This design was run with modified .lib files in place of the original ASAP7 PDK's. Gate delays, capacitances and power were changed (see the excerpt below), so these are not the results of the original ASAP7. The PDK's .lef, .gds and wire RC files are unchanged.

## src/rtl/t02_decode_queue.sv

```systemverilog
// t02_decode_queue: a DEPTH-entry circular FIFO of raw RV32I instructions.
// The head entry is decoded combinationally into register indices, a
// sign-extended immediate, an ALU operation code and control strobes.
// Illegal head entries are counted as they are popped (saturating).
// Optional build macro: T02_DECODE_MEXT_EN -- when defined, R-type with
// funct7=0000001 is decoded as legal RV32M (alu_op = 10 + funct3).
//
// Handshake: a push happens on a rising edge where in_valid && in_ready;
// a pop happens on a rising edge where out_valid && out_ready. in_ready
// depends only on occupancy (never on out_ready), out_valid only on
// occupancy, so neither side combinationally depends on the other.
module t02_decode_queue #(
    parameter int DEPTH = 4,
    parameter int CNT_W = 16
) (
    input  logic                     clk,
    input  logic                     nRst,
    input  logic                     flush,
    input  logic                     in_valid,
    input  logic [31:0]              in_instr,
    output logic                     in_ready,
    output logic                     out_valid,
    input  logic                     out_ready,
    output logic [4:0]               out_rs1,
    output logic [4:0]               out_rs2,
    output logic [4:0]               out_rd,
    output logic [31:0]              out_imm,
    output logic [4:0]               out_alu_op,
    output logic [2:0]               out_funct3,
    output logic [6:0]               out_opcode,
    output logic                     out_reg_write,
    output logic                     out_mem_write,
    output logic                     out_mem_read,
    output logic                     out_alu_src,
    output logic                     out_illegal,
    output logic [$clog2(DEPTH):0]   count,
    output logic [CNT_W-1:0]         illegal_cnt
);
    localparam int AW = $clog2(DEPTH);
    localparam int CW = AW + 1;
    localparam logic [CW-1:0]    FULL_C  = CW'(DEPTH);
    localparam logic [CNT_W-1:0] CNT_MAX = '1;

    localparam logic [6:0] OP_LUI    = 7'b0110111;
    localparam logic [6:0] OP_AUIPC  = 7'b0010111;
    localparam logic [6:0] OP_JAL    = 7'b1101111;
    localparam logic [6:0] OP_JALR   = 7'b1100111;
    localparam logic [6:0] OP_BRANCH = 7'b1100011;
    localparam logic [6:0] OP_LOAD   = 7'b0000011;
    localparam logic [6:0] OP_STORE  = 7'b0100011;
    localparam logic [6:0] OP_ITYPE  = 7'b0010011;
    localparam logic [6:0] OP_RTYPE  = 7'b0110011;

    localparam logic [4:0] ALU_ADD  = 5'd0;
    localparam logic [4:0] ALU_SUB  = 5'd1;
    localparam logic [4:0] ALU_OR   = 5'd2;
    localparam logic [4:0] ALU_XOR  = 5'd3;
    localparam logic [4:0] ALU_AND  = 5'd4;
    localparam logic [4:0] ALU_SLL  = 5'd5;
    localparam logic [4:0] ALU_SRA  = 5'd6;
    localparam logic [4:0] ALU_SLTU = 5'd7;
    localparam logic [4:0] ALU_SLT  = 5'd8;
    localparam logic [4:0] ALU_SRL  = 5'd9;

    logic [31:0]      r_mem [DEPTH];
    logic [AW-1:0]    r_wptr;
    logic [AW-1:0]    r_rptr;
    logic [CW-1:0]    r_count;
    logic [CNT_W-1:0] r_illegal_cnt;

    logic        w_push;
    logic        w_pop;
    logic [31:0] w_instr;
    logic [2:0]  w_f3;
    logic [6:0]  w_f7;
    logic [31:0] w_imm;
    logic [4:0]  w_alu;
    logic        w_rw;
    logic        w_mw;
    logic        w_mr;
    logic        w_as;
    logic        w_ill;

    // ALU op shared by register and immediate arithmetic; bit 30 picks SUB/SRA.
    function automatic logic [4:0] arith_op(input logic [2:0] f3, input logic b30,
                                            input logic is_r);
        logic [4:0] op;
        case (f3)
            3'b000:  op = (is_r && b30) ? ALU_SUB : ALU_ADD;
            3'b001:  op = ALU_SLL;
            3'b010:  op = ALU_SLT;
            3'b011:  op = ALU_SLTU;
            3'b100:  op = ALU_XOR;
            3'b101:  op = b30 ? ALU_SRA : ALU_SRL;
            3'b110:  op = ALU_OR;
            default: op = ALU_AND;
        endcase
        return op;
    endfunction

    assign in_ready    = (r_count < FULL_C);
    assign out_valid   = (r_count != '0);
    assign w_push      = in_valid && in_ready;
    assign w_pop       = out_valid && out_ready;
    assign count       = r_count;
    assign illegal_cnt = r_illegal_cnt;

    // Instruction storage; contents are intentionally not reset.
    always_ff @(posedge clk) begin
        if (w_push && !flush) begin
            r_mem[r_wptr] <= in_instr;
        end
    end

    // Pointers and occupancy; flush wins over any push or pop.
    always_ff @(posedge clk or negedge nRst) begin
        if (!nRst) begin
            r_wptr  <= '0;
            r_rptr  <= '0;
            r_count <= '0;
        end else if (flush) begin
            r_wptr  <= '0;
            r_rptr  <= '0;
            r_count <= '0;
        end else begin
            if (w_push) r_wptr <= r_wptr + 1'b1;
            if (w_pop)  r_rptr <= r_rptr + 1'b1;
            if (w_push && !w_pop)      r_count <= r_count + 1'b1;
            else if (w_pop && !w_push) r_count <= r_count - 1'b1;
        end
    end

    // Saturating count of illegal instructions actually popped.
    always_ff @(posedge clk or negedge nRst) begin
        if (!nRst) begin
            r_illegal_cnt <= '0;
        end else if (w_pop && w_ill && !flush && (r_illegal_cnt != CNT_MAX)) begin
            r_illegal_cnt <= r_illegal_cnt + 1'b1;
        end
    end

    assign w_instr = r_mem[r_rptr];
    assign w_f3    = w_instr[14:12];
    assign w_f7    = w_instr[31:25];

    // Head-entry decode: immediate, ALU op, strobes and legality.
    always_comb begin
        w_imm = 32'h0;
        w_alu = ALU_ADD;
        w_rw  = 1'b0;
        w_mw  = 1'b0;
        w_mr  = 1'b0;
        w_as  = 1'b0;
        w_ill = 1'b0;
        case (w_instr[6:0])
            OP_LUI, OP_AUIPC: begin
                w_imm = {w_instr[31:12], 12'h000};
                w_rw  = 1'b1;
            end
            OP_JAL: begin
                w_imm = {{11{w_instr[31]}}, w_instr[31], w_instr[19:12], w_instr[20],
                         w_instr[30:21], 1'b0};
                w_rw  = 1'b1;
            end
            OP_JALR: begin
                w_imm = {{20{w_instr[31]}}, w_instr[31:20]};
                w_rw  = 1'b1;
                w_as  = 1'b1;
                w_ill = (w_f3 != 3'b000);
            end
            OP_BRANCH: begin
                w_imm = {{19{w_instr[31]}}, w_instr[31], w_instr[7], w_instr[30:25],
                         w_instr[11:8], 1'b0};
                w_alu = ALU_SUB;
                w_ill = (w_f3 == 3'b010) || (w_f3 == 3'b011);
            end
            OP_LOAD: begin
                w_imm = {{20{w_instr[31]}}, w_instr[31:20]};
                w_rw  = 1'b1;
                w_mr  = 1'b1;
                w_as  = 1'b1;
                w_ill = (w_f3 == 3'b011) || (w_f3 == 3'b110) || (w_f3 == 3'b111);
            end
            OP_STORE: begin
                w_imm = {{20{w_instr[31]}}, w_instr[31:25], w_instr[11:7]};
                w_mw  = 1'b1;
                w_as  = 1'b1;
                w_ill = (w_f3 >= 3'b011);
            end
            OP_ITYPE: begin
                w_imm = {{20{w_instr[31]}}, w_instr[31:20]};
                w_alu = arith_op(w_f3, w_instr[30], 1'b0);
                w_rw  = 1'b1;
                w_as  = 1'b1;
                // Only the shift-immediates carry a funct7 field.
                if ((w_f3 == 3'b001) || (w_f3 == 3'b101)) begin
                    w_ill = !((w_f7 == 7'b0000000) ||
                              ((w_f7 == 7'b0100000) && (w_f3 == 3'b101)));
                end
            end
            OP_RTYPE: begin
                w_rw = 1'b1;
`ifdef T02_DECODE_MEXT_EN
                if (w_f7 == 7'b0000001) begin
                    w_alu = 5'd10 + {2'b00, w_f3};
                end else begin
                    w_alu = arith_op(w_f3, w_instr[30], 1'b1);
                    w_ill = !((w_f7 == 7'b0000000) ||
                              ((w_f7 == 7'b0100000) &&
                               ((w_f3 == 3'b000) || (w_f3 == 3'b101))));
                end
`else
                w_alu = arith_op(w_f3, w_instr[30], 1'b1);
                w_ill = !((w_f7 == 7'b0000000) ||
                          ((w_f7 == 7'b0100000) &&
                           ((w_f3 == 3'b000) || (w_f3 == 3'b101))));
`endif
            end
            default: begin
                w_ill = 1'b1;
            end
        endcase
        if (w_ill) begin
            w_rw = 1'b0;
            w_mw = 1'b0;
            w_mr = 1'b0;
            w_as = 1'b0;
        end
    end

    assign out_rs1       = w_instr[19:15];
    assign out_rs2       = w_instr[24:20];
    assign out_rd        = w_instr[11:7];
    assign out_funct3    = w_f3;
    assign out_opcode    = w_instr[6:0];
    assign out_imm       = w_imm;
    assign out_alu_op    = w_alu;
    assign out_reg_write = w_rw;
    assign out_mem_write = w_mw;
    assign out_mem_read  = w_mr;
    assign out_alu_src   = w_as;
    assign out_illegal   = w_ill;

endmodule

```

## config.mk

```make
export PLATFORM = asap7
export DESIGN_NAME = t02_decode_queue
export DESIGN_NICKNAME = d
export VERILOG_FILES = /design/src/rtl/t02_decode_queue.sv
export SDC_FILE = /design/constraint.sdc
export NUM_CORES = 1
export LEC_CHECK = 0
export ABC_AREA = 1
export BUFFER_PORTS_ARGS = -buffer_cell BUFx3_ASAP7_75t_R
export CAP_MARGIN = 20
export CORE_UTILIZATION = 63
export CORNER = TC
export CTS_CLUSTER_DIAMETER = 30
export DETAILED_ROUTE_END_ITERATION = 6
export HOLD_SLACK_MARGIN = 8.0
export PLACE_DENSITY = 0.95
export SETUP_SLACK_MARGIN = 30.0
export SLEW_MARGIN = 20
export SYNTH_ARGS = -nofsm -noshare
export SYNTH_HDL_FRONTEND = slang
export SYNTH_SLANG_ARGS = --single-unit
export TC_NLDM_LIB_FILES = /design/modified/asap7sc7p5t_AO_RVT_TT_nldm_211120.lib /design/modified/asap7sc7p5t_INVBUF_RVT_TT_nldm_220122.lib /design/modified/asap7sc7p5t_OA_RVT_TT_nldm_211120.lib /design/modified/asap7sc7p5t_SIMPLE_RVT_TT_nldm_211120.lib /design/modified/asap7sc7p5t_SEQ_RVT_TT_nldm_220123.lib
```

## constraint.sdc

```tcl
# times in ps, capacitances in fF
create_clock -name clk -period 740 [get_ports clk]
set_clock_uncertainty 10 [all_clocks]
set_input_delay 37 -clock clk [delete_from_list [all_inputs] [get_ports clk]]
set_output_delay 37 -clock clk [all_outputs]
set_load 2 [all_outputs]
```

## asap7_excerpts/config.mk

```make
# Some lines of asap7/config.mk
# A value set with ?= is a default, which the design's own settings replace.
export DONT_USE_CELLS          = *x1p*_ASAP7* *xp*_ASAP7*
export DONT_USE_CELLS          += SDF* ICG*
export MIN_ROUTING_LAYER       ?= M2
export MIN_CLK_ROUTING_LAYER   ?= M4
export MAX_ROUTING_LAYER       ?= M7
```

## asap7_excerpts/tech.lef

```lef
# Some lines of asap7/lef/asap7_tech_1x_201209.lef
LAYER M1
  TYPE ROUTING ;
  DIRECTION VERTICAL ;
  PITCH 0.036 ;
  WIDTH 0.018 ;
END M1
LAYER M2
  TYPE ROUTING ;
  DIRECTION HORIZONTAL ;
  WIDTH 0.018 ;
  PITCH 0.045 0.036 ;
END M2
LAYER M3
  TYPE ROUTING ;
  DIRECTION VERTICAL ;
  PITCH 0.036 ;
  WIDTH 0.018 ;
END M3
LAYER M4
  TYPE ROUTING ;
  DIRECTION HORIZONTAL ;
  PITCH 0.048 ;
  WIDTH 0.024 ;
END M4
LAYER M5
  TYPE ROUTING ;
  DIRECTION VERTICAL ;
  PITCH 0.048 ;
  WIDTH 0.024 ;
END M5
LAYER M6
  TYPE ROUTING ;
  DIRECTION HORIZONTAL ;
  PITCH 0.064 ;
  WIDTH 0.032 ;
END M6
LAYER M7
  TYPE ROUTING ;
  DIRECTION VERTICAL ;
  PITCH 0.064 ;
  WIDTH 0.032 ;
  TYPE ROUTING ;
  DIRECTION VERTICAL ;
END M7
# Some lines of asap7/lef/asap7sc7p5t_28_R_1x_220121a.lef
SITE asap7sc7p5t
  CLASS CORE ;
  SIZE 0.054 BY 0.270 ;
END asap7sc7p5t
```

## asap7_excerpts/setRC.tcl

```tcl
# Some lines of asap7/setRC.tcl
# Resistance in kohm and capacitance in fF, per um of wire. Final timing uses extracted values instead.
set_layer_rc -layer M2 -resistance 4.62311E-02 -capacitance 1.84542E-01
set_layer_rc -layer M3 -resistance 3.63251E-02 -capacitance 1.53955E-01
set_layer_rc -layer M4 -resistance 2.03083E-02 -capacitance 1.89434E-01
set_layer_rc -layer M5 -resistance 1.93005E-02 -capacitance 1.71593E-01
set_layer_rc -layer M6 -resistance 1.18619E-02 -capacitance 1.76146E-01
set_layer_rc -layer M7 -resistance 1.25311E-02 -capacitance 1.47030E-01
set_wire_rc -signal -resistance 3.23151E-02 -capacitance 1.73323E-01
set_wire_rc -clock -resistance 5.13971E-02 -capacitance 1.44549E-01
```

## asap7_excerpts/modified/cells.lib

```liberty
/* modified .lib: these are not the original PDK's values */
/* Excerpt of the modified library that the flow read. It holds, for a selection of cell families,
   the type with the most total area after synthesis of run 1. It also covers part of the worst
   setup path after synthesis of run 1. Some of that path's arcs have their delay table, with only
   the index points near the path's slews and loads. The other tables are samples, cut to their
   first index points. Units and nominal conditions, the same in each file, are given once.
   Everything else is left out. */
/* /design/modified/asap7sc7p5t_AO_RVT_TT_nldm_211120.lib (modified) */
library (asap7sc7p5t_AO_RVT_TT_nldm_211120) {
  delay_model : table_lookup;
  capacitive_load_unit (1,ff);
  leakage_power_unit : "1pW";
  time_unit : "1ps";
  voltage_unit : "1V";
  nom_voltage : 0.7;
  lu_table_template (delay_template_7x7_x1) {
    variable_1 : input_net_transition;
    variable_2 : total_output_net_capacitance;
  }
  power_lut_template (power_template_7x7_x1) {
    variable_1 : input_transition_time;
    variable_2 : total_output_net_capacitance;
  }
  cell (AO21x1_ASAP7_75t_R) {
    area : 0.08748;
    leakage_power () {
      value : 114.053;
    }
    pin (Y) {
      direction : output;
      function : "(A1 * A2) + (B)";
      max_capacitance : 46.08;
      internal_power () {
        related_pin : "B";
        when : "(!A1 * !A2)";
        rise_power (power_template_7x7_x1) {
          index_1 ("5, 10");
          index_2 ("0.72, 1.44, 2.88");
          values ( \
            "0.0707504, 0.0735882, 0.0759115", \
            "0.0678384, 0.0705159, 0.0729246" \
          );
        }
      }
    }
    pin (A1) {
      direction : input;
      capacitance : 0.500422;
      rise_capacitance : 0.500422;
      fall_capacitance : 0.492731;
    }
    pin (A2) {
      direction : input;
      capacitance : 0.513018;
      rise_capacitance : 0.513018;
      fall_capacitance : 0.512649;
    }
    pin (B) {
      direction : input;
      capacitance : 0.513663;
      rise_capacitance : 0.508059;
      fall_capacitance : 0.513663;
    }
  }
  cell (AOI21x1_ASAP7_75t_R) {
    area : 0.11664;
    pin (Y) {
      direction : output;
      function : "(!A1 * !B) + (!A2 * !B)";
      max_capacitance : 23.04;
      timing () {
        related_pin : "A2";
        timing_sense : negative_unate;
        timing_type : combinational;
        cell_fall (delay_template_7x7_x1) {
          index_1 ("5, 10, 20");
          index_2 ("0.72, 1.44, 2.88");
          values ( \
            "6.56124, 8.32586, 11.8011", \
            "7.58062, 9.35693, 12.8409", \
            "9.21052, 11.2236, 14.8687" \
          );
        }
      }
    }
    pin (A1) {
      direction : input;
      capacitance : 1.00127;
      rise_capacitance : 0.988947;
      fall_capacitance : 1.00127;
    }
    pin (A2) {
      direction : input;
      capacitance : 0.86696;
      rise_capacitance : 0.86696;
      fall_capacitance : 0.866219;
    }
    pin (B) {
      direction : input;
      capacitance : 1.02093;
      rise_capacitance : 1.02093;
      fall_capacitance : 1.01916;
    }
  }
}
/* /design/modified/asap7sc7p5t_INVBUF_RVT_TT_nldm_220122.lib (modified) */
library (asap7sc7p5t_INVBUF_RVT_TT_nldm_211120) {
  lu_table_template (delay_template_7x7_x1) {
    variable_1 : input_net_transition;
    variable_2 : total_output_net_capacitance;
  }
  cell (BUFx2_ASAP7_75t_R) {
    area : 0.0729;
    leakage_power () {
      value : 84.5841;
    }
    pin (Y) {
      direction : output;
      function : "A";
      max_capacitance : 92.16;
      timing () {
        related_pin : "A";
        timing_sense : positive_unate;
        timing_type : combinational;
        cell_rise (delay_template_7x7_x1) {
          index_1 ("20, 40, 80");
          index_2 ("5.76, 11.52, 23.04");
          values ( \
            "25.8588, 35.2927, 54.0519", \
            "30.4408, 39.9151, 58.6261", \
            "36.5843, 46.1095, 64.8647" \
          );
        }
      }
    }
    pin (A) {
      direction : input;
      capacitance : 0.464823;
      rise_capacitance : 0.464823;
      fall_capacitance : 0.46478;
    }
  }
  cell (INVx1_ASAP7_75t_R) {
    area : 0.04374;
    leakage_power () {
      value : 26.6026;
    }
    pin (Y) {
      direction : output;
      function : "!A";
      max_capacitance : 46.08;
    }
    pin (A) {
      direction : input;
      capacitance : 0.68812;
      rise_capacitance : 0.68812;
      fall_capacitance : 0.687808;
    }
  }
  cell (INVx6_ASAP7_75t_R) {
    area : 0.11664;
    pin (Y) {
      direction : output;
      function : "!A";
      max_capacitance : 368.64;
      timing () {
        related_pin : "A";
        timing_sense : negative_unate;
        timing_type : combinational;
        cell_rise (delay_template_7x7_x1) {
          index_1 ("5, 10");
          index_2 ("5.76, 11.52");
          values ( \
            "8.74505, 13.2274", \
            "10.8702, 15.315" \
          );
        }
      }
    }
    pin (A) {
      direction : input;
      capacitance : 3.86551;
      rise_capacitance : 3.86551;
      fall_capacitance : 3.86438;
    }
  }
}
/* /design/modified/asap7sc7p5t_OA_RVT_TT_nldm_211120.lib (modified) */
library (asap7sc7p5t_OA_RVT_TT_nldm_211120) {
  lu_table_template (delay_template_7x7_x1) {
    variable_1 : input_net_transition;
    variable_2 : total_output_net_capacitance;
  }
  cell (OA21x2_ASAP7_75t_R) {
    area : 0.10206;
    leakage_power () {
      value : 87.1328;
    }
    pin (Y) {
      direction : output;
      function : "(A1 * B) + (A2 * B)";
      max_capacitance : 92.16;
      timing () {
        related_pin : "A1";
        timing_sense : positive_unate;
        timing_type : combinational;
        cell_rise (delay_template_7x7_x1) {
          index_1 ("5, 10, 20");
          index_2 ("1.44, 2.88, 5.76");
          values ( \
            "19.5625, 22.9828, 28.9194", \
            "20.973, 24.391, 30.3202", \
            "24.0431, 27.4092, 33.3489" \
          );
        }
      }
    }
    pin (A1) {
      direction : input;
      capacitance : 0.521403;
      rise_capacitance : 0.514316;
      fall_capacitance : 0.521403;
    }
    pin (A2) {
      direction : input;
      capacitance : 0.549798;
      rise_capacitance : 0.548889;
      fall_capacitance : 0.549798;
    }
    pin (B) {
      direction : input;
      capacitance : 0.538295;
      rise_capacitance : 0.538295;
      fall_capacitance : 0.531204;
    }
  }
}
/* /design/modified/asap7sc7p5t_SIMPLE_RVT_TT_nldm_211120.lib (modified) */
library (asap7sc7p5t_SIMPLE_RVT_TT_nldm_211120) {
  lu_table_template (delay_template_7x7_x1) {
    variable_1 : input_net_transition;
    variable_2 : total_output_net_capacitance;
  }
  power_lut_template (power_template_7x7_x1) {
    variable_1 : input_transition_time;
    variable_2 : total_output_net_capacitance;
  }
  cell (AND2x2_ASAP7_75t_R) {
    area : 0.08748;
    leakage_power () {
      value : 83.8802;
    }
    pin (Y) {
      direction : output;
      function : "(A * B)";
      max_capacitance : 92.16;
      timing () {
        related_pin : "B";
        timing_sense : positive_unate;
        timing_type : combinational;
        cell_rise (delay_template_7x7_x1) {
          index_1 ("10, 20, 40");
          index_2 ("1.44, 2.88, 5.76");
          values ( \
            "24.1983, 28.3445, 35.5556", \
            "27.7036, 31.8192, 39.0517", \
            "33.5634, 37.7797, 45.0954" \
          );
        }
      }
    }
    pin (A) {
      direction : input;
      capacitance : 0.512326;
      rise_capacitance : 0.512326;
      fall_capacitance : 0.498309;
    }
    pin (B) {
      direction : input;
      capacitance : 0.557901;
      rise_capacitance : 0.557586;
      fall_capacitance : 0.557901;
    }
  }
  cell (FAx1_ASAP7_75t_R) {
    area : 0.20412;
    leakage_power () {
      value : 106.094;
    }
    pin (CON) {
      direction : output;
      function : "(!A * !B) + (!A * !CI) + (!B * !CI)";
      max_capacitance : 46.08;
      timing () {
        related_pin : "A";
        timing_sense : negative_unate;
        timing_type : combinational;
        cell_rise (delay_template_7x7_x1) {
          index_1 ("5, 10");
          index_2 ("0.72, 1.44, 2.88");
          values ( \
            "17.6807, 22.8672, 33.1836", \
            "19.1534, 24.3895, 34.6932" \
          );
        }
      }
    }
    pin (SN) {
      direction : output;
      function : "(A * B * !CI) + (A * !B * CI) + (!A * B * CI) + (!A * !B * !CI)";
      max_capacitance : 46.08;
    }
    pin (A) {
      direction : input;
      capacitance : 1.47984;
      rise_capacitance : 1.47686;
      fall_capacitance : 1.47984;
    }
    pin (B) {
      direction : input;
      capacitance : 1.61734;
      rise_capacitance : 1.61665;
      fall_capacitance : 1.61734;
    }
    pin (CI) {
      direction : input;
      capacitance : 1.21051;
      rise_capacitance : 1.20876;
      fall_capacitance : 1.21051;
    }
  }
  cell (NAND2x1_ASAP7_75t_R) {
    area : 0.08748;
    leakage_power () {
      value : 49.2672;
    }
    pin (Y) {
      direction : output;
      function : "(!A) + (!B)";
      max_capacitance : 46.08;
    }
    pin (A) {
      direction : input;
      capacitance : 0.940674;
      rise_capacitance : 0.940674;
      fall_capacitance : 0.906272;
    }
    pin (B) {
      direction : input;
      capacitance : 0.940814;
      rise_capacitance : 0.939401;
      fall_capacitance : 0.940814;
    }
  }
  cell (NAND2x2_ASAP7_75t_R) {
    area : 0.1458;
    pin (Y) {
      direction : output;
      function : "(!A) + (!B)";
      max_capacitance : 92.16;
      timing () {
        related_pin : "B";
        timing_sense : negative_unate;
        timing_type : combinational;
        cell_fall (delay_template_7x7_x1) {
          index_1 ("20, 40");
          index_2 ("1.44, 2.88, 5.76");
          values ( \
            "12.2327, 15.664, 21.0998", \
            "15.3893, 20.1382, 27.5388" \
          );
        }
      }
    }
    pin (A) {
      direction : input;
      capacitance : 1.82595;
      rise_capacitance : 1.82595;
      fall_capacitance : 1.75516;
    }
    pin (B) {
      direction : input;
      capacitance : 1.93754;
      rise_capacitance : 1.93623;
      fall_capacitance : 1.93754;
    }
  }
  cell (NOR2x1_ASAP7_75t_R) {
    area : 0.08748;
    leakage_power () {
      value : 72.2153;
    }
    pin (Y) {
      direction : output;
      function : "(!A * !B)";
      max_capacitance : 46.08;
      internal_power () {
        related_pin : "B";
        rise_power (power_template_7x7_x1) {
          index_1 ("5, 10");
          index_2 ("0.72, 1.44, 2.88");
          values ( \
            "0.155095, 0.158135, 0.160319", \
            "0.150178, 0.154855, 0.156152" \
          );
        }
      }
    }
    pin (A) {
      direction : input;
      capacitance : 1.09148;
      rise_capacitance : 1.05048;
      fall_capacitance : 1.09148;
    }
    pin (B) {
      direction : input;
      capacitance : 1.10873;
      rise_capacitance : 1.10873;
      fall_capacitance : 1.10603;
    }
  }
  cell (NOR3x1_ASAP7_75t_R) {
    area : 0.16038;
    pin (Y) {
      direction : output;
      function : "(!A * !B * !C)";
      max_capacitance : 46.08;
      timing () {
        related_pin : "C";
        timing_sense : negative_unate;
        timing_type : combinational;
        cell_fall (delay_template_7x7_x1) {
          index_1 ("10, 20, 40");
          index_2 ("0.72, 1.44, 2.88");
          values ( \
            "10.8673, 12.9666, 17.0309", \
            "13.6582, 15.7773, 19.7668", \
            "18.4104, 21.0116, 25.5535" \
          );
        }
      }
    }
    pin (A) {
      direction : input;
      capacitance : 1.43427;
      rise_capacitance : 1.43427;
      fall_capacitance : 1.43091;
    }
    pin (B) {
      direction : input;
      capacitance : 1.39325;
      rise_capacitance : 1.3374;
      fall_capacitance : 1.39325;
    }
    pin (C) {
      direction : input;
      capacitance : 1.34637;
      rise_capacitance : 1.28462;
      fall_capacitance : 1.34637;
    }
  }
  cell (OR3x1_ASAP7_75t_R) {
    area : 0.08748;
    leakage_power () {
      value : 53.3447;
    }
    pin (Y) {
      direction : output;
      function : "(A) + (B) + (C)";
      max_capacitance : 46.08;
      timing () {
        related_pin : "A";
        timing_sense : positive_unate;
        timing_type : combinational;
        cell_rise (delay_template_7x7_x1) {
          index_1 ("5, 10");
          index_2 ("0.72, 1.44");
          values ( \
            "12.1073, 14.8921", \
            "13.6322, 16.4118" \
          );
        }
      }
    }
    pin (A) {
      direction : input;
      capacitance : 0.692066;
      rise_capacitance : 0.692066;
      fall_capacitance : 0.689612;
    }
    pin (B) {
      direction : input;
      capacitance : 0.647083;
      rise_capacitance : 0.633839;
      fall_capacitance : 0.647083;
    }
    pin (C) {
      direction : input;
      capacitance : 0.647417;
      rise_capacitance : 0.632938;
      fall_capacitance : 0.647417;
    }
  }
  cell (TIEHIx1_ASAP7_75t_R) {
    area : 0.04374;
    leakage_power () {
      value : 0.482258;
    }
    pin (H) {
      direction : output;
      function : "1";
    }
  }
  cell (XOR2x2_ASAP7_75t_R) {
    area : 0.16038;
    leakage_power () {
      value : 172.292;
    }
    pin (Y) {
      direction : output;
      function : "(A * !B) + (!A * B)";
      max_capacitance : 92.16;
      timing () {
        related_pin : "A";
        timing_sense : positive_unate;
        timing_type : combinational;
        when : "!B";
        cell_rise (delay_template_7x7_x1) {
          index_1 ("5, 10");
          index_2 ("1.44, 2.88");
          values ( \
            "18.8138, 22.0046", \
            "19.7991, 22.9876" \
          );
        }
      }
    }
    pin (A) {
      direction : input;
      capacitance : 0.884004;
      rise_capacitance : 0.805581;
      fall_capacitance : 0.884004;
    }
    pin (B) {
      direction : input;
      capacitance : 0.93315;
      rise_capacitance : 0.93315;
      fall_capacitance : 0.925764;
    }
  }
}
/* /design/modified/asap7sc7p5t_SEQ_RVT_TT_nldm_220123.lib (modified) */
library (asap7sc7p5t_SEQ_RVT_TT_nldm_220123) {
  lu_table_template (delay_template_7x7) {
    variable_1 : input_net_transition;
    variable_2 : total_output_net_capacitance;
  }
  power_lut_template (passive_power_template_7x1) {
    variable_1 : input_transition_time;
  }
  cell (DFFASRHQNx1_ASAP7_75t_R) {
    area : 0.37908;
    pin (QN) {
      direction : output;
      function : "IQN";
      max_capacitance : 46.08;
      timing () {
        related_pin : "CLK";
        timing_sense : non_unate;
        timing_type : rising_edge;
        cell_fall (delay_template_7x7) {
          index_1 ("5, 10");
          index_2 ("1.44, 2.88");
          values ( \
            "43.5998, 50.4121", \
            "44.8934, 51.7091" \
          );
        }
      }
    }
    pin (CLK) {
      direction : input;
      capacitance : 0.379577;
      rise_capacitance : 0.379577;
      fall_capacitance : 0.378099;
    }
    pin (D) {
      direction : input;
      capacitance : 0.460577;
      rise_capacitance : 0.460577;
      fall_capacitance : 0.458179;
    }
    pin (RESETN) {
      direction : input;
      capacitance : 0.606628;
      rise_capacitance : 0.606628;
      fall_capacitance : 0.604606;
    }
    pin (SETN) {
      direction : input;
      capacitance : 0.885149;
      rise_capacitance : 0.883337;
      fall_capacitance : 0.885149;
    }
    ff (IQN,IQNN) {
      clear : "!SETN";
      clocked_on : "CLK";
      next_state : "!D";
      preset : "!RESETN";
    }
  }
  cell (DFFHQNx1_ASAP7_75t_R) {
    area : 0.2916;
    leakage_power () {
      value : 105.679;
    }
    pin (QN) {
      direction : output;
      function : "IQN";
      max_capacitance : 46.08;
    }
    pin (CLK) {
      direction : input;
      capacitance : 0.389284;
      rise_capacitance : 0.389063;
      fall_capacitance : 0.389284;
      internal_power () {
        when : "(!D * !QN)";
        fall_power (passive_power_template_7x1) {
          index_1 ("5, 10");
          values ( \
            "0.648436, 0.644558" \
          );
        }
      }
    }
    pin (D) {
      direction : input;
      capacitance : 0.458234;
      rise_capacitance : 0.458234;
      fall_capacitance : 0.455679;
    }
    ff (IQN,IQNN) {
      clocked_on : "CLK";
      next_state : "!D";
    }
  }
}
```

Results with the modified .lib:
### Cells and area after synthesis of run 1, for the excerpt's cell types

Cells by type
* DFFHQNx1: count 128, area 37.325 µm²
* AO21x1: count 191, area 16.709 µm²
* NOR2x1: count 173, area 15.134 µm²
* DFFASRHQNx1: count 23, area 8.719 µm²
* NAND2x1: count 66, area 5.774 µm²
* BUFx2: count 63, area 4.593 µm²
* OA21x2: count 36, area 3.674 µm²
* AOI21x1: count 24, area 2.799 µm²
* INVx1: count 59, area 2.581 µm²
* XOR2x2: count 12, area 1.925 µm²
* NOR3x1: count 10, area 1.604 µm²
* NAND2x2: count 8, area 1.166 µm²
* AND2x2: count 12, area 1.050 µm²
* OR3x1: count 6, area 0.525 µm²
* FAx1: count 1, area 0.204 µm²
* INVx6: count 1, area 0.117 µm²
* TIEHIx1: count 1, area 0.044 µm²
* other types (23): count 132, area 18.181 µm²
* all cells: count 946, area 122.122 µm²

### Cell delays on the worst setup path before layout of run 1

No wires, ideal clock.

* kind: register to output
* launch clock arrival: 0.0 ps

Arcs
* DFFASRHQNx1: timing arc CLK -> QN, transitions rise -> fall, input transition 0.0 ps, fanout 1, load capacitance 2.04 fF, cell delay 45.1 ps, arrival at the output 45.1 ps
* BUFx12f: timing arc A -> Y, transitions fall -> fall, input transition 24.1 ps, fanout 5, load capacitance 8.72 fF, cell delay 19.7 ps, arrival at the output 64.9 ps
* INVx6: timing arc A -> Y, transitions fall -> rise, input transition 8.8 ps, fanout 4, load capacitance 4.69 fF, cell delay 9.5 ps, arrival at the output 74.4 ps
* BUFx12f: timing arc A -> Y, transitions rise -> rise, input transition 10.9 ps, fanout 10, load capacitance 11.86 fF, cell delay 16.4 ps, arrival at the output 90.8 ps
* BUFx12f: timing arc A -> Y, transitions rise -> rise, input transition 11.7 ps, fanout 10, load capacitance 7.13 fF, cell delay 14.9 ps, arrival at the output 105.6 ps
* AOI21x1: timing arc A2 -> Y, transitions rise -> fall, input transition 8.6 ps, fanout 1, load capacitance 0.88 fF, cell delay 7.7 ps, arrival at the output 113.3 ps
* AOI22x1: timing arc B1 -> Y, transitions fall -> rise, input transition 12.1 ps, fanout 4, load capacitance 4.85 fF, cell delay 25.7 ps, arrival at the output 139.1 ps
* NOR2x1: timing arc A -> Y, transitions rise -> fall, input transition 43.2 ps, fanout 2, load capacitance 2.63 fF, cell delay 22.5 ps, arrival at the output 161.5 ps
* INVx1: timing arc A -> Y, transitions fall -> rise, input transition 24.2 ps, fanout 2, load capacitance 2.34 fF, cell delay 23.1 ps, arrival at the output 184.7 ps
* NOR3x1: timing arc C -> Y, transitions rise -> fall, input transition 29.5 ps, fanout 3, load capacitance 2.47 fF, cell delay 21.3 ps, arrival at the output 206.0 ps
* AOI22x1: timing arc B1 -> Y, transitions fall -> rise, input transition 25.4 ps, fanout 1, load capacitance 1.94 fF, cell delay 19.1 ps, arrival at the output 225.1 ps
* NAND2x2: timing arc B -> Y, transitions rise -> fall, input transition 24.1 ps, fanout 2, load capacitance 3.02 fF, cell delay 16.9 ps, arrival at the output 242.0 ps
* NOR2x2: timing arc B -> Y, transitions fall -> rise, input transition 19.6 ps, fanout 9, load capacitance 6.66 fF, cell delay 19.0 ps, arrival at the output 261.0 ps
* BUFx2: timing arc A -> Y, transitions rise -> rise, input transition 28.0 ps, fanout 10, load capacitance 6.97 fF, cell delay 29.7 ps, arrival at the output 290.6 ps
* AND2x2: timing arc B -> Y, transitions rise -> rise, input transition 28.2 ps, fanout 1, load capacitance 2.00 fF, cell delay 31.7 ps, arrival at the output 322.3 ps

* arrival: 322.3 ps
* data required time: 693.0 ps
* path slack: 370.7 ps

Results with the modified .lib:
==> reports/qor.txt, run 1 <==
=====================================================================================================
First drt pass iteration count                                                                      4
Normalized max-slew margin                                                                      0.252
Count of pins over their slew limit                                                                 0
Number of cells on the worst hold path                                                              4
Total CTS buffers                                                                                  17
Unique masters post-synth                                                                          40
Post-synthesis share of cell area spent on full adders, half adders and majority gates        0.00167
Capture instance of the worst register-to-register path                                  illegal_cnt[0]
Sequential area share after synthesis                                                           0.377
Fraction of final layout cells with drive strength greater than 1                               0.314
Number of input and output port buffers inserted                                                  123
Vias after detailed routing                                                                      8666
Crit-path cells                                                                          BUFx3 -> NAND2x1 -> AOI22x1 -> NOR2x1 -> NAND2x2 -> NOR2x2 -> AO21x1 -> NAND2x1 -> INVx1 -> AO21x1 -> AO21x1 -> BUFx3
Fin crit share                                                                                  0.773
Type of the worst setup path                                                             flop to primary output
Vias in the first global route                                                                   8040
First-pass GRT wire length                                                                    3850 um
Count of state elements after synthesis                                                           151
N_diodes                                                                                            0
Die width                                                                                     15.9 um
Routed Wire Length                                                                            2390 um
Largest stage delay on the critical path                                                        63 ps
Vias per cell                                                                                    6.99
Initial core utilization                                                                        0.639
DP Area                                                                                      131 um^2
Number of design rule violations left after detail routing                                          0
Average wire per cell in the routed design                                                    1.93 um
Transition time at the pin with the least slew margin                                          239 ps
Avg Cell Area, Syn                                                                         0.129 um^2
Required time at the worst-slack endpoint                                                      693 ps
Endpoint type of the worst setup path                                                    primary output
Floorplan core area                                                                          191 um^2
Worst min-delay path category                                                            primary input to flop
Endpoint of the worst hold-timing path                                                   r_mem[0][17]
Setup TNS                                                                                        0 ps
Cell leakage power                                                                            77.5 nW
Area growth from synthesis to layout                                                            15.9%
Final setup viols                                                                                   0
Count of buffer and inverter cells on the critical path                                             3
Pin count of the biggest net entering global routing                                               68
Total I/O pin count                                                                               125
Area of the mapped netlist                                                                   122 um^2
Clock latency reported for the late side of the worst-skew pair                                 65 ps
GR Util All Layers                                                                              0.118
Main combinational cell family by area after synthesis                                   compound AO/OA/AOI/OAI gates
Maximum number of buffers from clock root to sink                                                   2
Cell type with the highest aggregate area in the netlist                                     DFFHQNx1
FF-to-FF path depth                                                                                11
RSZ-0062 raised after global routing                                                            false
Beginning of the worst hold path                                                         in_instr[17]
Number of routed nets with antenna violations                                                       0
Count of maximum capacitance violations                                                             0
Critical path's most frequent cell                                                             AO21x1
Run status                                                                               finished, final reports clean
Clock tree from TritonCTS                                                                       built
Yosys warning total                                                                                 1
Tmin final                                                                                     572 ps
Crit path DAT                                                                                  525 ps
Die ar.                                                                                      254 um^2
Peak supply drop                                                                              3.32 mV
Area share of the largest cell type after synthesis                                             0.306
Clock root buffer                                                                               BUFx4
Post-synthesis compound-gate area fraction                                                      0.265
Fraction of registers with async set/reset                                                      0.152
Final design instance area without fill                                                      142 um^2
Number of H-tree branching levels                                                                   4
Critical path fanouts, max                                                                         67
Number of clock sinks seen by CTS                                                                 151
Register-to-register setup slack                                                               172 ps
Highest clock rate                                                                           1750 MHz
Leading cell type by number of instances after synthesis                                       AO21x1
Clock-pin slew on the worst setup and hold paths                                                12 ps
Simple-gate share of the synthesized area                                                       0.257
Total power divided by cell area                                                         10100 nW/um^2
Synth Instances                                                                                   946
Routability cong.                                                                               0.585
Remaining global-route overflow                                                                     0
Site row count                                                                                     51
Fraction of synthesized cell area in xor and xnor cells                                        0.0158
Y dimension of the die                                                                        15.9 um
Category of cells accounting for the largest share of critical-path delay                compound AO/OA/AOI/OAI gates
Fill cell count                                                                                   899
Startpoint of the worst register-to-register path                                           r_rptr[0]
Detailed-placement wirelength estimate                                                        1640 um
Top_reg_cell synth                                                                           DFFHQNx1
Slowest cell on the critical path                                                               BUFx3
Count of routing violations after the opening detailed-route iteration                            269
Final net count                                                                                  1163
Most instantiated cells after synthesis                                                  AO21x1, NOR2x1, DFFHQNx1
Largest cells by area after synthesis                                                    DFFHQNx1, AO21x1, NOR2x1
Final Hold Vio Count                                                                                0
Kind of start point of the critical path                                                         flop
=====================================================================================================
==> routing by layer <==
metal,routed length (um),up-vias,track usage
M1,-,3443,-
M2,823,4568,0.278
M3,1160,580,0.236
M4,347,75,0.0339
M5,66,0,0.0272
M6,0,0,0
M7,0,-,0
==> flip-flops by register name, summed over array words and instances (netlist names) <==
signal	cells
r_rptr	2
illegal_cnt	16
r_wptr	2
count	3
r_mem	128
==> worst max path at each step <==
stage / from / end / slack [ps] / depth (start not counted)
floorplan: r_rptr[0] / out_mem_read / 371 / 14
global route: r_rptr[0] / out_imm[18] / 146 / 12
global placement: r_rptr[0] / illegal_cnt[0] / 200 / 11
finish: r_rptr[0] / out_imm[18] / 168 / 12
CTS: r_rptr[0] / out_imm[12] / 175 / 12
detailed placement: r_rptr[0] / illegal_cnt[0] / 190 / 11
==> worst register-to-register path: cells and delay by family (launching register included) <==
kind	cells	stage delay (ps)
xor gates and xnor gates	1	36
and+or+nand+nor	4	204
DFF	1	58
AOI/OAI and AO/OA	2	98
buffers and inverters	4	151
==> kinds of logic (layout without fill, tap and decap cells) <==
group                      Yosys count  in the layout
and+or+nand+nor                    320            320
AOI/OAI and AO/OA                  316            316
DFF                                151            151
buffers and inverters              144            314
xor gates and xnor gates            12             12
other                                2             24
adders and majority gates            1              1
==> metrics by stage <==
stage / util / setup WS, ps / power [mW] / hold slack, ps / std cells
final: 0.741 / 168 / 1.43 / 10.4 / 1240
after global routing: 0.741 / 146 / 1.48 / 8.15 / 1240
after CTS: 0.736 / 175 / 1.43 / 8.81 / 1227
after detailed placement: 0.683 / 190 / 1.23 / 34.6 / 1124
after global placement: 0.683 / 200 / 1.22 / 34.5 / 1124
after floorplan: - / 371 / 1.10 / 11.1 / 968
==> cell usage in the layout, fill, tap and decap left out, types with 8 or more instances in the layout <==
cell type,synthesis,routed
TIEHIx1,1,23
AO21x1,191,191
NOR2x1,173,173
NOR2x2,29,29
AO221x1,11,11
NAND2x2,8,8
BUFx2,63,85
AND3x1,10,10
AND2x2,12,12
OA21x2,36,36
NAND2x1,66,66
INVx2,5,9
BUFx3,2,130
DFFHQNx1,128,128
NOR3x1,10,10
XOR2x2,12,12
DFFASRHQNx1,23,23
BUFx10,0,18
OAI21x1,18,18
INVx1,59,59
AOI21x1,24,24
AOI211x1,16,16
==> final cells by class <==
type,count,area (um^2),area share
sequential,151,46.0,0.325
clock buffer,21,4.02,0.0284
clock inverter,11,0.875,0.00618
inverter,68,3.24,0.0229
timing repair buffer,214,17.5,0.124
tie,24,1.05,0.00742
tap,102,2.97,0.0210
multi-input combinational,649,65.9,0.465
==> report_power, final <==
| part | switching (mW) | leakage [nW] | internal [mW] |
|---|---|---|---|
| sequential | 0.0899 | 15.2 | 0.489 |
| combinational | 0.378 | 58.1 | 0.275 |
| clock | 0.0855 | 4.20 | 0.114 |
==> timing repair <==
action	in CTS	in global routing
resized for setup	0	0
hold buffers	71	13
endpoints found under the hold margin	156	24
setup buffers	0	0
(Power assumes the default switching activity.)
==> run 2: changes to the inputs <==
--- a/config.mk
+++ b/config.mk
@@ -8,12 +8,12 @@
 export ABC_AREA = 1
 export BUFFER_PORTS_ARGS = -buffer_cell BUFx3_ASAP7_75t_R
 export CAP_MARGIN = 20
-export CORE_UTILIZATION = 63
+export CORE_UTILIZATION = 59
 export CORNER = TC
 export CTS_CLUSTER_DIAMETER = 30
 export DETAILED_ROUTE_END_ITERATION = 6
 export HOLD_SLACK_MARGIN = 8.0
-export PLACE_DENSITY = 0.95
+export PLACE_DENSITY = 0.94
 export SETUP_SLACK_MARGIN = 30.0
 export SLEW_MARGIN = 20
 export SYNTH_ARGS = -nofsm -noshare
==> constraint.sdc (replaced) <==
# times in ps, capacitances in fF
create_clock -name clk -period 570 [get_ports clk]
set_clock_uncertainty 10 [all_clocks]
set_input_delay 28.5 -clock clk [delete_from_list [all_inputs] [get_ports clk]]
set_output_delay 28.5 -clock clk [all_outputs]
set_load 2 [all_outputs]
Results with the modified .lib:
==> run 2 against run 1 <==
Core utilization down 0.91 points. Critical endpoint is now out_imm[15]. Largest cell class unchanged. Flip-flop and latch count stayed put. Register-to-register slack worse by 71 ps. Critical path depth is 1 higher.
==> reports/qor.txt, run 2 (synthesis results as in run 1) <==
========================================================================================
Run status                                                                  finished, final reports clean   unchanged
Fill cell count                                                                      848   was 899
Number of logic stages on the critical path including buffering                       13   was 12
Number of instances in the placed design                                            1128   was 1124
Pin count of the biggest net entering global routing                                  68   unchanged
Highest clock rate                                                              1920 MHz
Site row count                                                                        52   was 51
Cell Int Power                                                                   1.20 mW   was 879 uW
Category of cells accounting for the largest share of critical-path delay   compound AO/OA/AOI/OAI gates   unchanged
Vias in the first global route                                                      8619   was 8040
Detailed-placement wirelength estimate                                           1700 um   was 1640 um
Total power divided by cell area                                            13200 nW/um^2   was 10100 nW/um^2
Kind of start point of the critical path                                            flop   unchanged
Fin crit share                                                                     0.915
Peak supply drop                                                                 4.36 mV   was 3.32 mV
Final Hold Vio Count                                                                   0   unchanged
Die ar.                                                                         269 um^2   was 254 um^2
Critical path fanouts, max                                                            67   unchanged
Clock tree from TritonCTS                                                          built   unchanged
Count of buffer and inverter cells on the critical path                                3   unchanged
Clock latency reported for the late side of the worst-skew pair                    65 ps   about the same
Sw power                                                                          729 uW   was 553 uW
Remaining global-route overflow                                                        0   unchanged
Worst min-delay path category                                               primary input to flop   unchanged
GR Util All Layers                                                                 0.122   was 0.118
Number of routed nets with antenna violations                                          0   unchanged
Initial core utilization                                                           0.608   was 0.639
Clock group share of total power                                                   0.146   was 0.140
First drt pass iteration count                                                         4   unchanged
Min setup slack post-route                                                       48.5 ps   was 168 ps
Most used cells in the layout excluding fill and tap cells                  AO21x1, NOR2x1, BUFx2   was AO21x1, NOR2x1, BUFx3
Largest stage delay on the critical path                                           49 ps   was 63 ps
Vias per cell                                                                       7.11   was 6.99
Transition time at the pin with the least slew margin                             223 ps   was 239 ps
Maximum number of buffers from clock root to sink                                      2   unchanged
Register containing the most flip-flops in the final layout                        r_mem   unchanged
Most common cell after layout, fill and taps aside                                AO21x1   unchanged
Setup TNS                                                                           0 ps   unchanged
Required time at the worst-slack endpoint                                         532 ps   was 693 ps
Total CTS buffers                                                                     17   unchanged
Sequential power share                                                             0.390   was 0.404
Final design instance area without fill                                         147 um^2   was 142 um^2
Final cell count without fillers                                                    1302   was 1240
Slowest cell on the critical path                                            DFFASRHQNx1   was BUFx3
Type of the worst setup path                                                flop to primary output   unchanged
Count of routing violations after the opening detailed-route iteration               216   was 269
FF-to-FF path depth                                                                   13   was 11
Max reg flops                                                                        128   unchanged
Floorplan core area                                                             201 um^2   was 191 um^2
Critical path's most frequent cell                                                AO21x1   unchanged
Total I/O pin count                                                                  125   unchanged
Tmin final                                                                        522 ps
RSZ-0062 raised after global routing                                               false   unchanged
N_diodes                                                                               0   unchanged
Clock root buffer                                                                  BUFx4   unchanged
Switching share of power                                                           0.377   was 0.386
Clock-pin slew on the worst setup and hold paths                                   12 ps   about the same
First-pass GRT wire length                                                       4230 um   was 3850 um
Number of clock sinks seen by CTS                                                    151   unchanged
Y dimension of the die                                                           16.4 um   was 15.9 um
Hold WS                                                                          12.7 ps   was 10.4 ps
Crit path DAT                                                                     483 ps   was 525 ps
Normalized max-slew margin                                                         0.302   was 0.252
Routed Wire Length                                                               2660 um   was 2390 um
Average wire per cell in the routed design                                       2.04 um   was 1.93 um
Die width                                                                        16.4 um   was 15.9 um
Count of maximum capacitance violations                                                0   unchanged
Number of cells on the worst hold path                                                 5   was 4
DP Area                                                                         131 um^2   about the same
Fraction of final layout cells with drive strength greater than 1                  0.348   was 0.314
Final setup viols                                                                      0   unchanged
Number of H-tree branching levels                                                      4   unchanged
DP Worst Slack                                                                   64.0 ps   was 190 ps
Final net count                                                                     1224   was 1163
Count of pins over their slew limit                                                    0   unchanged
Vias after detailed routing                                                         9253   was 8666
Routability cong.                                                                  0.581   was 0.585
Endpoint type of the worst setup path                                       primary output   unchanged
Number of design rule violations left after detail routing                             0   unchanged
Cell leakage power                                                               81.7 nW   was 77.5 nW
Crit-path cells                                                             BUFx6f -> OAI21x1 -> NOR2x1 -> NOR2x2 -> NOR2x2 -> NAND2x2 -> NOR2x1 -> AO21x1 -> NAND2x1 -> INVx1 -> AO21x1 -> AO21x1 -> BUFx3   was BUFx3 -> NAND2x1 -> AOI22x1 -> NOR2x1 -> NAND2x2 -> NOR2x2 -> AO21x1 -> NAND2x1 -> INVx1 -> AO21x1 -> AO21x1 -> BUFx3
Area growth from synthesis to layout                                               20.4%   was 15.9%
Share of power burned in combinational logic                                       0.464   was 0.456
Number of input and output port buffers inserted                                     123   unchanged
========================================================================================
run 2: changes by cell type in the layout (fill, tap and decap cells not counted), moves of 2 or more:
cell,change
BUFx2,+54
BUFx6f,+5
BUFx8,+5
INVx5,-3
BUFx4,+2
INVx2,-2
run 2: final timing paths:
path / start / to / slack (ps)
min reg2reg: r_mem[2][16] / r_mem[2][16] / 44
max reg2reg: r_rptr[0] / illegal_cnt[0] / 101
max: r_rptr[0] / out_imm[15] / 48
min: in_valid / r_wptr[0] / 13
min in group asynchronous: nRst / illegal_cnt[8] / 17
max in group asynchronous: nRst / r_rptr[1] / 509
run 2: final cells by class:
type / count / area, um^2 / share of cell area
clock buffers: 27 / 5.12 / 0.0348
clock inverters: 4 / 0.277 / 0.00188
inverters: 68 / 3.27 / 0.0222
multi-input cells: 649 / 65.9 / 0.448
flip-flops and latches: 151 / 46.0 / 0.313
well taps: 104 / 3.03 / 0.0206
tie cells: 24 / 1.05 / 0.00714
repair buffers: 274 / 22.3 / 0.151
repair inverters: 1 / 0.0875 / 0.000595
run 2: what timing repair did:
item,in CTS,in global routing
gates cloned,0,1
pin swaps,0,0
endpoints found under the setup margin,10,10
endpoints found under the hold margin,157,0
setup buffers,2,2
resized for setup,2,5
hold buffers,138,0
run 2: metrics by stage:
stage | power (mW) | utilization
6_report | 1.93 | 0.732
2_1_floorplan | 1.43 | -
3_3_place_gp | 1.58 | 0.652
5_1_grt | 2.00 | 0.732
4_1_cts | 1.92 | 0.730
3_5_place_dp | 1.59 | 0.652
run 2: layer usage:
| layer | track usage | routed length, um |
|---|---|---|
| M7 | 0 | 0 |
| M6 | 0 | 3 |
| M5 | 0.0280 | 59 |
| M4 | 0.0322 | 405 |
| M3 | 0.245 | 1300 |
| M2 | 0.287 | 890 |
run 2: worst min-delay path, delay by kind of cell:
| family | cells | cell delay, ps |
|---|---|---|
| compound gates | 2 | 34 |
| buf+inv | 2 | 24 |
| simple gates | 1 | 9 |
run 2: power groups by stage:
stage,logic (mW),clock network (mW),registers (mW)
4_1_cts,0.884,0.282,0.754
3_5_place_dp,0.831,0,0.762
2_1_floorplan,0.684,0,0.748
3_3_place_gp,0.820,0,0.760
5_1_grt,0.940,0.293,0.762
6_report,0.897,0.283,0.754
==> run 3: changes to the inputs <==
--- a/config.mk
+++ b/config.mk
@@ -8,14 +8,14 @@
 export ABC_AREA = 1
 export BUFFER_PORTS_ARGS = -buffer_cell BUFx3_ASAP7_75t_R
 export CAP_MARGIN = 20
-export CORE_UTILIZATION = 59
+export CORE_UTILIZATION = 53
 export CORNER = TC
 export CTS_CLUSTER_DIAMETER = 30
 export DETAILED_ROUTE_END_ITERATION = 6
 export HOLD_SLACK_MARGIN = 8.0
-export PLACE_DENSITY = 0.94
+export PLACE_DENSITY = 0.9
 export SETUP_SLACK_MARGIN = 30.0
-export SLEW_MARGIN = 20
+export SLEW_MARGIN = 15
 export SYNTH_ARGS = -nofsm -noshare
 export SYNTH_HDL_FRONTEND = slang
 export SYNTH_SLANG_ARGS = --single-unit
==> constraint.sdc (replaced) <==
# times in ps, capacitances in fF
create_clock -name clk -period 450 [get_ports clk]
set_clock_uncertainty 10 [all_clocks]
set_input_delay 22.5 -clock clk [delete_from_list [all_inputs] [get_ports clk]]
set_output_delay 22.5 -clock clk [all_outputs]
set_load 2 [all_outputs]
Results with the modified .lib:
==> run 3 against run 2 <==
Combinational power is 46% higher. Worst hold slack got worse by 3.5 ps. Clock power increased by 9.5%. Clock-buffer cell count decreased by 7. Die area increased by 9.9%. Sequential share of layout area shrank 1.7 points. Flip-flop and latch count is the same. Critical path type unchanged.
==> reports/qor.txt, run 3 (synthesis results as in run 1) <==
========================================================================================
Final Hold Vio Count                                                                   0   unchanged
DP Area                                                                         132 um^2   was 131 um^2
Clock root buffer                                                                  BUFx4   unchanged
Worst min-delay path category                                               primary input to async pin   was primary input to flop
Endpoint type of the worst setup path                                       primary output   unchanged
Slowest cell on the critical path                                            DFFASRHQNx1   unchanged
Peak supply drop                                                                 5.73 mV   was 4.36 mV
Vias after detailed routing                                                         9869   was 9253
Count of routing violations after the opening detailed-route iteration               244   was 216
Routability cong.                                                                  0.556   was 0.581
Normalized max-slew margin                                                         0.602   was 0.302
Area growth from synthesis to layout                                               27.5%   was 20.4%
Total I/O pin count                                                                  125   unchanged
Number of instances in the placed design                                            1144   was 1128
Final design instance area without fill                                         156 um^2   was 147 um^2
Tmin final                                                                        418 ps
Highest clock rate                                                              2390 MHz
Vias per cell                                                                       7.06   was 7.11
Category of cells accounting for the largest share of critical-path delay   buffers and inverters   was compound AO/OA/AOI/OAI gates
Most common cell after layout, fill and taps aside                                AO21x1   unchanged
First-pass GRT wire length                                                       4280 um   was 4230 um
Number of input and output port buffers inserted                                     123   unchanged
Remaining global-route overflow                                                        0   unchanged
Floorplan core area                                                             225 um^2   was 201 um^2
Final net count                                                                     1313   was 1224
Crit-path cells                                                             BUFx6f -> INVx4 -> NAND2x1 -> AOI22x1 -> BUFx3 -> NAND2x2 -> NOR2x1 -> AO21x1 -> NAND2x1 -> INVx1 -> AO21x2 -> AO21x1 -> BUFx3   was BUFx6f -> OAI21x1 -> NOR2x1 -> NOR2x2 -> NOR2x2 -> NAND2x2 -> NOR2x1 -> AO21x1 -> NAND2x1 -> INVx1 -> AO21x1 -> AO21x1 -> BUFx3
Clock-pin slew on the worst setup and hold paths                                   13 ps   was 12 ps
Critical path fanouts, max                                                            11   was 67
Setup TNS                                                                           0 ps   unchanged
Number of routed nets with antenna violations                                          0   unchanged
Register containing the most flip-flops in the final layout                        r_mem   unchanged
Clock latency reported for the late side of the worst-skew pair                    65 ps   about the same
Crit path DAT                                                                     385 ps   was 483 ps
First drt pass iteration count                                                         4   unchanged
Routed Wire Length                                                               2970 um   was 2660 um
Most used cells in the layout excluding fill and tap cells                  AO21x1, BUFx3, NOR2x1   was AO21x1, NOR2x1, BUFx2
Number of H-tree branching levels                                                      4   unchanged
Average wire per cell in the routed design                                       2.13 um   was 2.04 um
Site row count                                                                        55   was 52
Max reg flops                                                                        128   unchanged
Y dimension of the die                                                           17.2 um   was 16.4 um
Largest stage delay on the critical path                                           45 ps   was 49 ps
Fin crit share                                                                     0.929
Count of buffer and inverter cells on the critical path                                5   was 3
Run status                                                                  finished, final reports clean   unchanged
Detailed-placement wirelength estimate                                           1760 um   was 1700 um
Pin count of the biggest net entering global routing                                  68   unchanged
Die ar.                                                                         295 um^2   was 269 um^2
Fill cell count                                                                      961   was 848
Maximum number of buffers from clock root to sink                                      2   unchanged
Clock tree from TritonCTS                                                          built   unchanged
Vias in the first global route                                                      8706   was 8619
Final cell count without fillers                                                    1397   was 1302
Total power divided by cell area                                            16500 nW/um^2   was 13200 nW/um^2
RSZ-0062 raised after global routing                                                true   was false
Cell leakage power                                                               90.2 nW   was 81.7 nW
Fraction of final layout cells with drive strength greater than 1                  0.406   was 0.348
Final setup viols                                                                      0   unchanged
Initial core utilization                                                           0.544   was 0.608
Count of pins over their slew limit                                                    0   unchanged
Count of maximum capacitance violations                                                0   unchanged
Number of clock sinks seen by CTS                                                    151   unchanged
Number of design rule violations left after detail routing                             0   unchanged
N_diodes                                                                               0   unchanged
Kind of start point of the critical path                                            flop   unchanged
Transition time at the pin with the least slew margin                             127 ps   was 223 ps
Type of the worst setup path                                                flop to primary output   unchanged
Die width                                                                        17.2 um   was 16.4 um
Total CTS buffers                                                                     17   unchanged
Required time at the worst-slack endpoint                                         418 ps   was 532 ps
GR Util All Layers                                                                 0.111   was 0.122
========================================================================================
## run 3: cell count changes in the layout (fill, tap and decap cells not counted), moves of 6 or more
cell | before | now
NAND2x2 | 8 | 14
NAND2x1 | 66 | 60
BUFx3 | 130 | 185
BUFx2 | 139 | 159
INVx2 | 7 | 15
## run 3: worst register-to-register path: cells and delay by family (launching register included)
| kind | cells | stage delay, ps |
|---|---|---|
| buffers and inverters | 7 | 161 |
| AO/OA/AOI/OAI | 3 | 46 |
| AND/OR/NAND/NOR | 7 | 126 |
| flip-flops | 1 | 47 |
## run 3: power breakdown
group	internal, mW	switching [mW]	total (mW)
clock	0.170	0.139	0.310
combinational	0.602	0.707	1.31
sequential	0.805	0.152	0.957
## run 3: final cells by class
type	count	area [um^2]	share of cell area
timing repair inverter	4	0.408	0.00262
inverter	68	3.40	0.0218
sequential	151	46.0	0.296
tie	24	1.05	0.00674
timing repair buffer	360	30.5	0.196
multi-input combinational	649	66.5	0.428
clock inverter	11	0.773	0.00496
tap	110	3.21	0.0206
clock buffer	20	3.69	0.0237
## run 3: final timing paths
| kind | slack (ps) | startpoint | endpoint | depth (start not counted) |
|---|---|---|---|---|
| setup / recovery | 32 | r_rptr[0] | out_imm[16] | 13 |
| hold / removal | 9 | nRst | illegal_cnt[9] | 5 |
| setup reg to reg | 46 | r_rptr[0] | illegal_cnt[10] | 17 |
| hold reg to reg | 44 | r_mem[2][8] | r_mem[2][8] | 2 |
| max in group asynchronous | 397 | nRst | r_rptr[0] | 5 |
| min in group clk | 10 | in_instr[27] | r_mem[2][27] | 5 |
## run 3: per-layer routing
metal	GRT usage	share of wire	wire (um)	vias to the layer above
M5	0.0259	0.024	72	0
M4	0.0258	0.13	384	87
M3	0.228	0.51	1510	759
M1	-	-	-	3742
M7	0	0	0	-
M2	0.257	0.34	1000	5281
M6	0	0	0	0
## run 3: what timing repair did
item                                    4_1_cts  5_1_grt
hold endpoints to repair                    158       24
setup buffers                                14       43
gates resized for setup                      24       10
endpoints found under the setup margin       51       47
hold buffers                                142       15
pin swaps                                     7       25
cloned                                        2        6
## run 3: per-stage QoR
stage | util | hold slack (ps) | worst slack [ps] | power (mW)
3_3_place_gp | 0.589 | 21.1 | 27.4 | 2.02
6_report | 0.693 | 9.21 | 32.0 | 2.58
4_1_cts | 0.665 | 8.26 | 30.4 | 2.45
3_5_place_dp | 0.589 | 20.8 | 19.2 | 2.04
5_1_grt | 0.693 | 8.02 | 18.5 | 2.65
2_1_floorplan | - | -3.37 | 89.4 | 1.81
